--- config.mk ---
export PLATFORM = asap7
export DESIGN_NAME = vector_serializer
export DESIGN_NICKNAME = d
export VERILOG_FILES = /design/src/rtl/vector_serializer.sv
export SDC_FILE = /design/constraint.sdc
export NUM_CORES = 1
export LEC_CHECK = 0
export BUFFER_PORTS_ARGS = -buffer_cell BUFx2_ASAP7_75t_R
export CAP_MARGIN = 20
export CORE_UTILIZATION = 44
export CORNER = WC
export CTS_CLUSTER_SIZE = 14
export DETAILED_ROUTE_END_ITERATION = 8
export PLACE_DENSITY = 0.67
export SYNTH_ARGS = -nofsm -noshare
export SYNTH_HDL_FRONTEND = slang
export SYNTH_SLANG_ARGS = --single-unit
--- constraint.sdc ---
# times in ps, capacitances in fF
create_clock -name clk -period 890 [get_ports clk]
set_clock_uncertainty 10 [all_clocks]
set_input_delay 178 -clock clk [delete_from_list [all_inputs] [get_ports clk]]
set_output_delay 178 -clock clk [all_outputs]
set_load 10 [all_outputs]
--- src/rtl/vector_serializer.sv ---
// Loads a LEN-element parallel vector and emits it one element per handshake, element 0 first.
// Element 0 is valid the cycle after capture. A new vector can be taken on the last element's handshake.
module vector_serializer #(
  parameter int WIDTH = 16,
  parameter int LEN   = 8
) (
  input  logic                   clk,
  input  logic                   rst,
  input  logic [LEN*WIDTH-1:0]   in_data,
  input  logic                   in_valid,
  output logic                   in_ready,
  output logic [WIDTH-1:0]       out_data,
  output logic                   out_valid,
  input  logic                   out_ready,
  output logic                   out_last,
  output logic                   busy
);

  localparam int IDXW = (LEN > 1) ? $clog2(LEN) : 1;
  localparam logic [IDXW-1:0] LAST_IDX = IDXW'(LEN - 1);

  typedef enum logic {
    IDLE = 1'b0,
    SEND = 1'b1
  } state_t;

  state_t                 state_q, state_d;
  logic [IDXW-1:0]        idx_q, idx_d;
  logic [LEN*WIDTH-1:0]   buf_q, buf_d;
  logic                   at_last;

  assign at_last = (idx_q == LAST_IDX);

  always_ff @(posedge clk or posedge rst) begin
    if (rst) begin
      state_q <= IDLE;
      idx_q   <= '0;
      buf_q   <= '0;
    end else begin
      state_q <= state_d;
      idx_q   <= idx_d;
      buf_q   <= buf_d;
    end
  end

  always_comb begin
    state_d   = state_q;
    idx_d     = idx_q;
    buf_d     = buf_q;
    in_ready  = 1'b0;
    out_valid = 1'b0;
    out_last  = 1'b0;
    busy      = 1'b0;
    case (state_q)
      IDLE: begin
        in_ready = 1'b1;
        if (in_valid) begin
          buf_d   = in_data;
          idx_d   = '0;
          state_d = SEND;
        end
      end
      SEND: begin
        out_valid = 1'b1;
        busy      = 1'b1;
        out_last  = at_last;
        in_ready  = at_last && out_ready;
        if (out_ready) begin
          if (!at_last) begin
            idx_d = idx_q + 1'b1;
          end else if (in_valid) begin
            // Reload on the final handshake so back-to-back vectors have no bubble.
            buf_d = in_data;
            idx_d = '0;
          end else begin
            state_d = IDLE;
          end
        end
      end
      default: state_d = IDLE;
    endcase
  end

  // idx is left untouched on return to IDLE, so out_data keeps showing a buffered element.
  always_comb begin
    out_data = '0;
    for (int k = 0; k < LEN; k++) begin
      if (idx_q == IDXW'(k)) out_data = buf_q[k*WIDTH +: WIDTH];
    end
  end

endmodule
# Word-level counts from Yosys, hierarchy flattened
# Cells that the tools add are included.
# totals
ram_bits,0
output_inout_bits,20
latch_bits,0
elab_cells,40
rom_bits,0
regBits,132
mem_count,0
# classes
bitwise_logic,1
multipliers,0
reduce_logical,3
muxes,23
shift,0
div,0
eq_ne,9
add_sub_neg,1
n_lt_le_gt_ge,0
# ops
cell,n
$mux W128,3
$pmux W128 S2,1
$mux W16,8
$eq A3 B3 Y1 const B,4
$mux W3,3
$eq A3 B2 Y1 const B,2
$pmux W3 S2,1
$mux W1,5
$pmux W1 S2,2
$add A3 B1 Y3 const B,1
$eq A3 B1 Y1 const B,1
$logic_not A3 Y1,1
$ne A2 B1 Y1 const B,1
$ne A2 B2 Y1 const B,1
$reduce_and A2 Y1,1
$logic_and A1 B1 Y1,1
$not A1 Y1,1

# Depth between registers and ports, before layout
# Gate-level depths: netlist (run 1).
# depth
depth_word,9
ltp_mapped,7

# Worst setup path before layout (run 1)
# OpenSTA, ideal clock, no wires.
# synth_timing
path_kind,reg-to-output
startpoint,register idx_q[0]
endpoint,output port out_data[1]
path_stages_with_launch,6
setup_slack_ps,312.1
t_arrival_ps,389.9
n_path_buf,2
path_cell_list,DFFASRHQNx1 BUFx3 BUFx3 OR3x1 OA222x2 NAND3x1
# synth_via
elab_chain_len,9
word_cells_on_any_way,16
cone_classes,7 x eq/ne; 8 x mux; 1 x reduce/logical
# synth_lines
element,line,rtl
from (decl),28,"logic [IDXW-1:0] idx_q, idx_d;"
from (signal assigned),41,idx_q <= idx_d;
$logic_not A3 Y1,88,if (idx_q == IDXW'(k)) out_data = buf_q[k*WIDTH +: WIDTH];
$mux W16 (7 in a row),88,
$mux W16 *,88,
to (decl),12,"output logic [WIDTH-1:0] out_data,"
# Every way passes the cells marked *; elsewhere a longest branch is shown, timed or not.

# Final worst setup path (run 1)
# layout_timing
startpoint,register idx_q[2]
endpoint,output port out_data[15]
# Same word-level chain as after synthesis.

==> results of run 1 <==
cell usage after synthesis (all sizes together):
| master | number | area (sq um) |
|---|---|---|
| AO21 | 144 | 12.6 |
| NOR2 | 5 | 0.437 |
| OAI22 | 4 | 0.583 |
| AOI221 | 2 | 0.408 |
| INV | 134 | 5.86 |
| BUF | 66 | 7.93 |
| AND3 | 21 | 1.84 |
| OR4 | 9 | 0.919 |
| OA21 | 138 | 14.1 |
| TIEHI | 1 | 0.0437 |
| OR3 | 17 | 1.49 |
| OA211 | 30 | 3.50 |
| AO211 | 1 | 0.233 |
| NAND3 | 3 | 0.481 |
| AOI211 | 1 | 0.175 |
| AO221 | 1 | 0.146 |
| AO32 | 6 | 0.700 |
| NAND2 | 39 | 3.47 |
| AND2 | 11 | 0.962 |
| OA222 | 3 | 0.525 |
| NOR3 | 1 | 0.292 |
| DFFASRHQN | 132 | 50.0 |
| XNOR2 | 1 | 0.160 |
routing by layer:
metal	global-route usage (%)	vias up
M1	-	2936
M2	27.1	4445
M3	20.4	658
M4	3.77	106
M5	3.39	2
M6	0	0
M7	0	-
stage by stage:
step                      utilization [%]  instances  instance area (sq um)  hold slack, ps  total power, W
final                                52.5       1145                    126            71.3        0.000972
after global routing                 52.5       1145                    126            63.1        0.000999
after CTS                            52.5       1145                    126            72.3        0.000969
after detailed placement             50.2       1113                    120             110        0.000823
after global placement               50.2       1113                    120             110        0.000821
after floorplan                         -        901                    113             107        0.000773
area by class of cell:
| type | count | area (sq um) |
|---|---|---|
| clock buffers | 24 | 4.64 |
| fillers | 1291 | 114 |
| clock inverters | 8 | 0.729 |
| repair buffers | 164 | 12.2 |
| tie cells | 132 | 5.77 |
| flip-flops and latches | 132 | 50.0 |
| well taps | 114 | 3.32 |
| multi-input cells | 437 | 43.0 |
| inverters | 134 | 5.90 |
cells by family (layout without fill, tap and decap cells):
| logic type | Yosys count | count (layout) | synth area share (%) |
|---|---|---|---|
| XOR/XNOR | 1 | 1 | 0.150 |
| buffers and inverters | 200 | 330 | 12.9 |
| flip-flops | 132 | 132 | 46.8 |
| AO/OA/AOI/OAI | 330 | 330 | 30.8 |
| AND/OR/NAND/NOR | 106 | 106 | 9.25 |
| other | 1 | 132 | 0.0409 |
worst max-delay path by stage:
stage | cells after the start | slack (ps) | from | end
2_1_floorplan | 1 | 74 | rst | buf_q[0]$_DFFE_PP0P_
3_3_place_gp | 6 | 236 | idx_q[2]$_DFFE_PP0P_ | out_data[11]
3_5_place_dp | 6 | 232 | idx_q[2]$_DFFE_PP0P_ | out_data[15]
4_1_cts | 6 | 95 | idx_q[2]$_DFFE_PP0P_ | out_data[15]
5_1_grt | 6 | 69 | idx_q[2]$_DFFE_PP0P_ | out_data[15]
6_report | 6 | 88 | idx_q[2]$_DFFE_PP0P_ | out_data[15]
where the power goes:
part	total [W]	switching, W	internal [W]
clock network	0.000147	0.0000591	0.0000879
logic	0.000535	0.000296	0.000238
registers	0.000291	0.0000416	0.000249
registers in the layout, summed over array words and instances (netlist names):
register	count
idx_q	3
state_q	1
buf_q	128
==> impl_metrics.yaml, run 1 <==
status:
  status: "finished clean"
worst_setup_path:
  crit_path_end_kind: "output port"
  worst_setup_path_start_kind: "flop"
  required_ps: 702
  path_common_cell: "BUFx2"
  slowest_stage: "DFFASRHQNx1"
  cp_cell_sequence: "BUFx2, AND2x2, NAND2x1, OAI22x1, OR4x1, BUFx2"
  path_class: "reg -> out"
  path_max_fanout: 14
  r2r_start: "idx_q[1]$_DFFE_PP0P_"
  reg2reg_depth: 6
  cpLargestDelayFamily: "simple AND/OR/NAND/NOR gates"
  cp.arrival_ps: 614
  critPathBufInv: 2
  max_stage_delay_ps: 138
  reg2reg_setup_slack_ps: 217
  reg2reg_to: "buf_q[73]$_DFFE_PP0P_"
logic_synthesis:
  syn_area_sq_um: 107
  yosys_warnings: 1
  synth_seq_cells: 132
  yosysSeqAreaShare_pct: 46.8
  syn_inst: 770
  yosysUniqueCellTypes: 29
  avgSynthCellArea_sq_um: 0.139
timing:
  finalSetupViolations: 0
  finalSetupTns_ps: 0
  worst_pin_slew_ps: 239
  maxSlewHeadroom_pct: 25.4
  layout_setup_ws_ps: 87.8
  period_needed_ps: 802
  finalCritPeriodShare_pct: 90.1
  hold_viol: 0
  fmax_mhz: 1250
  rsz0062_at_grt: "false"
  drv_slew: 0
cells_and_area:
  drive_above_1_share_pct: 37.2
  n_antenna_cell: 0
  syn2layout_area_growth_pct: 17.5
  final_common_cell: "BUFx2"
  final_cell_mix: "156 x BUFx2, 143 x AO21x1, 138 x OA21x2, 133 x INVx1"
  final_nets: 1150
power:
  leakage_nw: 1150
  peakVddDrop_v: 0.00321
  power.density_mw_per_mm2: 7740
clock_tree:
  ctsResizeCount: 0
  clk_pin_slew_worst_paths_ps: 23
  clock_latency_ps: 130
  cts_setup_buffers: 0
  numCtsBuffers: 17
  cts-htree-levels: 4
  cts.sinks: 132
  cts_hold_buf: 0
  cts_root_buffer: "BUFx4"
  clockBufferDepth: 2
  cts_tree: "built"
routing:
  drtAntennaViolNets: 0
  vias: 8147
  top_layer: "M6"
  m4_length_um: 363
  finalWirelength_mm: 2.82
  viasPerCell: 7.12
  drt_iter0_drc: 326
  drc: 0
  drt-m2-wl_mm: 1.03
  m3_length_mm: 1.30
  wl_per_cell_um: 2.46
  drt_pass1_iterations: 4
floorplan:
  die_w_um: 17.6
  fp.coreArea_sq_um: 239
  row_count: 57
  die-area_sq_um: 309
  die_y_um: 17.6
  boundaryPins: 152
  initial_core_util_pct: 44.7
hold_path:
  min_from: "in_data[111]"
  hold_depth: 2
  hold_path_class: "in -> reg"
  min_to: "buf_q[111]$_DFFE_PP0P_"
grt:
  grt_max_degree: 79
  grt_pass1_vias: 7138
  grt_pass1_wl_mm: 4.10
  overflow: 0
  groute.usage.overall_pct: 11.0
place:
  place_ws_ps: 232
  portBuffers: 151
  place.gp.congestion: 0.596
  dpl.hpwl_mm: 2.03
run:
  maxCapViolCount: 0
No activity file was read; power rests on OpenSTA's default activity.
==> run 2, diff against run 1 <==
Settings changed: CORE_MARGIN from default to 3.
Clock period 890 ps to 990 ps, I/O delays scaled along.
==> impl_metrics.yaml, run 2 (synthesized netlist as in run 1, its figures left out) <==
status:
  status: "finished clean"
timing:
  finalCritPeriodShare_pct: 88.5
  fmax_mhz: 1140
  maxSlewHeadroom_pct: 14.8
  hold_viol: 0
  fin_hold_ws_ps: 95.2
  period_needed_ps: 876
  drv_slew: 0
  finalSetupViolations: 0
  worst_pin_slew_ps: 273
  finalSetupTns_ps: 0
  rsz0062_at_grt: "false"
worst_setup_path:
  cp_cell_sequence: "BUFx2, NOR2x1, OA211x2, OR4x1, BUFx2"
  max_stage_delay_ps: 132
  path_class: "reg -> out"
  cp.arrival_ps: 668
  critPathBufInv: 2
  path_max_fanout: 41
  cpLargestDelayFamily: "buffers and inverters"
  crit_path_end_kind: "output port"
  worst_setup_path_start_kind: "flop"
  slowest_stage: "BUFx2"
  path_common_cell: "BUFx2"
  required_ps: 782
floorplan:
  fp.coreArea_sq_um: 235
  row_count: 56
  boundaryPins: 152
  initial_core_util_pct: 45.5
  die_w_um: 21.6
  die-area_sq_um: 466
  die_y_um: 21.6
hold_path:
  hold_path_class: "in -> reg"
grt:
  grt_pass1_vias: 7008
  overflow: 0
  groute.usage.overall_pct: 7.73
  grt_pass1_wl_mm: 4.36
  grt_max_degree: 82
cells_and_area:
  final_cell_mix: "157 x BUFx2, 143 x AO21x1, 138 x OA21x2, 133 x INVx1"
  utilization_pct: 53.2
  fillCellCount: 1342
  final_common_cell: "BUFx2"
  n_antenna_cell: 0
  multi_input_comb_area_sq_um: 43.0
  largest_registers: "buf_q: 128 flops, idx_q: 3 flops, state_q: 1 flops"
  drive_above_1_share_pct: 37.1
  regMostFlops: "buf_q"
  syn2layout_area_growth_pct: 17.1
  regArea_sq_um: 50.0
  final_nets: 1148
  largest_reg_flops: 128
routing:
  drt_iter0_drc: 398
  viasPerCell: 7.11
  vias: 8104
  wl_per_cell_um: 2.68
  drt_pass1_iterations: 4
  drc: 0
  drtAntennaViolNets: 0
  finalWirelength_mm: 3.06
clock_tree:
  clock_latency_ps: 124
  ctsResizeCount: 0
  clk_pin_slew_worst_paths_ps: 24
  cts_hold_buf: 0
  cts_root_buffer: "BUFx4"
  cts-htree-levels: 4
  numCtsBuffers: 17
  cts_tree: "built"
  clockBufferDepth: 2
  cts_setup_buffers: 0
  cts.sinks: 132
run:
  maxCapViolCount: 0
place:
  place.gp.congestion: 0.596
  portBuffers: 151
  dpl.hpwl_mm: 2.28
power:
  power.density_mw_per_mm2: 6910
  peakVddDrop_v: 0.00276
  leakage_nw: 1140
run 2: changes by cell type in the layout (fill, tap and decap cells not counted):
cell	before	now
INVx6	1	0
INVx4	4	2
BUFx2	156	157
BUFx6f	1	3
BUFx5	1	0
BUFx10	21	18
BUFx8	1	3
BUFx3	6	4
INVx3	2	3
run 2: final timing paths:
| kind | startpoint | end | slack, ps | depth (start not counted) |
|---|---|---|---|---|
| max | idx_q[1]$_DFFE_PP0P_ | out_data[10] | 114 | 5 |
| min | in_data[38] | buf_q[38]$_DFFE_PP0P_ | 95 | 2 |
| max reg2reg | idx_q[1]$_DFFE_PP0P_ | buf_q[75]$_DFFE_PP0P_ | 197 | 6 |
| min reg2reg | buf_q[115]$_DFFE_PP0P_ | buf_q[115]$_DFFE_PP0P_ | 111 | 3 |
| max in group asynchronous | rst | idx_q[1]$_DFFE_PP0P_ | 669 | 3 |
| min in group asynchronous | rst | buf_q[38]$_DFFE_PP0P_ | 103 | 2 |
run 2: per-layer routing:
| metal | track usage, % | vias to the layer above | routed length [um] |
|---|---|---|---|
| M1 | - | 2932 | - |
| M2 | 16.2 | 4449 | 1000 |
| M3 | 13.0 | 600 | 1290 |
| M4 | 4.80 | 121 | 493 |
| M5 | 4.59 | 2 | 273 |
| M6 | 0 | 0 | 0 |
| M7 | 0 | - | 0 |
run 2: final cells by class:
| cell class | instances | share of cell area, % |
|---|---|---|
| flip-flops and latches | 132 | 40.0 |
| multi-input cells | 437 | 34.4 |
| repair buffers | 162 | 9.68 |
| inverters | 134 | 4.72 |
| tie cells | 132 | 4.61 |
| clock buffers | 25 | 3.61 |
| well taps | 112 | 2.61 |
| clock inverters | 6 | 0.408 |
run 2: stage by stage:
stage	std cells	total power, W	setup WS, ps	instance area (sq um)
global placement	1109	0.000739	239	120
finish	1140	0.000865	114	125
global route	1140	0.000893	105	125
CTS	1140	0.000866	130	125
floorplan	901	0.000695	154	113
detailed placement	1109	0.000741	235	120
run 2: worst register-to-register path, delay by kind of cell (launching register included):
kind | cells | stage delay, ps
AOI/OAI and AO/OA | 2 | 178
and+or+nand+nor | 2 | 235
buffers and inverters | 2 | 252
DFF | 1 | 87
run 2: power breakdown:
group / switching [W] / internal [W]
Combinational: 0.000269 / 0.000214
Clock: 0.0000501 / 0.0000748
Sequential: 0.0000330 / 0.000224
==> run 3, diff against run 2 <==
Settings changed: CORE_MARGIN 3 to 1, HOLD_SLACK_MARGIN from default to 15.0.
==> impl_metrics.yaml, run 3 (synthesized netlist as in run 1, its figures left out) <==
status:
  status: "finished clean"
routing:
  m3_length_mm: 1.31
  drc: 0
  drt_pass1_iterations: 4
  viasPerCell: 7.02
  m4_length_um: 334
  drt-m2-wl_mm: 1.04
  vias: 8020
  drt_iter0_drc: 303
  drtAntennaViolNets: 0
  wl_per_cell_um: 2.44
  finalWirelength_mm: 2.79
clock_tree:
  ctsResizeCount: 0
  cts-htree-levels: 4
  clock_latency_ps: 123
  cts_hold_buf: 0
  numCtsBuffers: 17
  cts_tree: "built"
  clockBufferDepth: 2
  cts.sinks: 132
  cts_setup_buffers: 0
  clk_pin_slew_worst_paths_ps: 23
  cts_root_buffer: "BUFx4"
worst_setup_path:
  reg2reg_depth: 6
  path_max_fanout: 14
  worst_setup_path_start_kind: "flop"
  max_stage_delay_ps: 156
  cp_cell_sequence: "INVx1, BUFx2, AND2x2, OA211x2, OR4x1, BUFx2"
  required_ps: 782
  path_class: "reg -> out"
  crit_path_end_kind: "output port"
  cp.arrival_ps: 710
  path_common_cell: "BUFx2"
  slowest_stage: "DFFASRHQNx1"
timing:
  finalCritPeriodShare_pct: 92.8
  fin_hold_ws_ps: 97.3
  maxSlewHeadroom_pct: 0.472
  period_needed_ps: 918
  worst_pin_slew_ps: 318
  finalSetupTns_ps: 0
  rsz0062_at_grt: "false"
  finalSetupViolations: 0
  fmax_mhz: 1090
  layout_setup_ws_ps: 71.5
  drv_slew: 0
  hold_viol: 0
power:
  power.density_mw_per_mm2: 6950
  leakage_nw: 1150
  total_power_w: 0.000873
  peakVddDrop_v: 0.00327
grt:
  grt_pass1_wl_mm: 4.07
  groute.usage.overall_pct: 10.9
  grt_max_degree: 99
  overflow: 0
  grt_pass1_vias: 7137
place:
  place_ws_ps: 205
  portBuffers: 151
  place.gp.congestion: 0.615
  dpl.hpwl_mm: 1.98
  dpl_cell_area_sq_um: 120
hold_path:
  hold_path_class: "in -> reg"
  hold_depth: 2
floorplan:
  die_y_um: 17.6
  die_w_um: 17.6
  boundaryPins: 152
  fp.coreArea_sq_um: 239
  die-area_sq_um: 309
  initial_core_util_pct: 44.7
  row_count: 57
cells_and_area:
  drive_above_1_share_pct: 37.1
  largest_reg_flops: 128
  final_nets: 1148
  regMostFlops: "buf_q"
  fillCellCount: 1294
  largest_registers: "buf_q: 128 flops, idx_q: 3 flops, state_q: 1 flops"
  regArea_sq_um: 50.0
  fin_area_sq_um: 126
  n_antenna_cell: 0
  final_cell_mix: "157 x BUFx2, 143 x AO21x1, 138 x OA21x2, 133 x INVx1"
  final_common_cell: "BUFx2"
  multi_input_comb_area_sq_um: 43.0
  syn2layout_area_growth_pct: 17.4
run:
  maxCapViolCount: 0
[run 3: changes by cell type in the layout (fill, tap and decap cells not counted)]
| cell | previous run | this run |
|---|---|---|
| INVx5 | 2 | 0 |
| BUFx6f | 3 | 1 |
| BUFx8 | 3 | 5 |
| BUFx5 | 0 | 3 |
| INVx3 | 3 | 2 |
| BUFx3 | 4 | 2 |
| INVx4 | 2 | 4 |
| BUFx10 | 18 | 19 |
[run 3: layout make-up]
type                       instances  area share, %
tie                              132           4.60
timing repair buffer             162           9.62
clock buffer                      27           3.98
inverter                         134           4.70
sequential                       132           39.9
clock inverter                     5          0.325
multi-input combinational        437           34.3
tap                              114           2.65
[run 3: worst max-delay path, delay by kind of cell (launching register included)]
family                 cells  cell delay [ps]
AO/OA/AOI/OAI              1               55
flip-flops                 1              156
buffers and inverters      3              257
AND/OR/NAND/NOR            2              116
[run 3: power breakdown]
part | leakage, nW | internal [W] | switching, W
clock | 107 | 0.0000820 | 0.0000498
sequential | 352 | 0.000224 | 0.0000402
combinational | 691 | 0.000213 | 0.000262
total | 1150 | 0.000519 | 0.000352
[run 3: per-stage QoR]
stage / std cells / util, %
final: 1143 / 52.4
after global routing: 1143 / 52.4
after CTS: 1143 / 52.4
after detailed placement: 1111 / 50.2
after global placement: 1111 / 50.2
after floorplan: 901 / -
[run 3: final timing paths]
check,startpoint,endpoint,slack [ps]
min,in_data[85],buf_q[85]$_DFFE_PP0P_,97
max,idx_q[1]$_DFFE_PP0P_,out_data[7],72
max in group asynchronous,rst,buf_q[46]$_DFFE_PP0P_,622
min in group asynchronous,rst,buf_q[50]$_DFFE_PP0P_,122
max reg2reg,idx_q[0]$_DFFE_PP0P_,buf_q[71]$_DFFE_PP0P_,242
min reg2reg,buf_q[83]$_DFFE_PP0P_,buf_q[83]$_DFFE_PP0P_,110
[run 3: layer usage]
metal,GRT usage [%],vias to the layer above,part of all wire [%]
M3,20.4,610,47
M2,27.0,4370,37
M6,0,0,0
M4,3.26,108,12
M1,-,2932,-
M5,3.23,0,3.9
M7,0,-,0
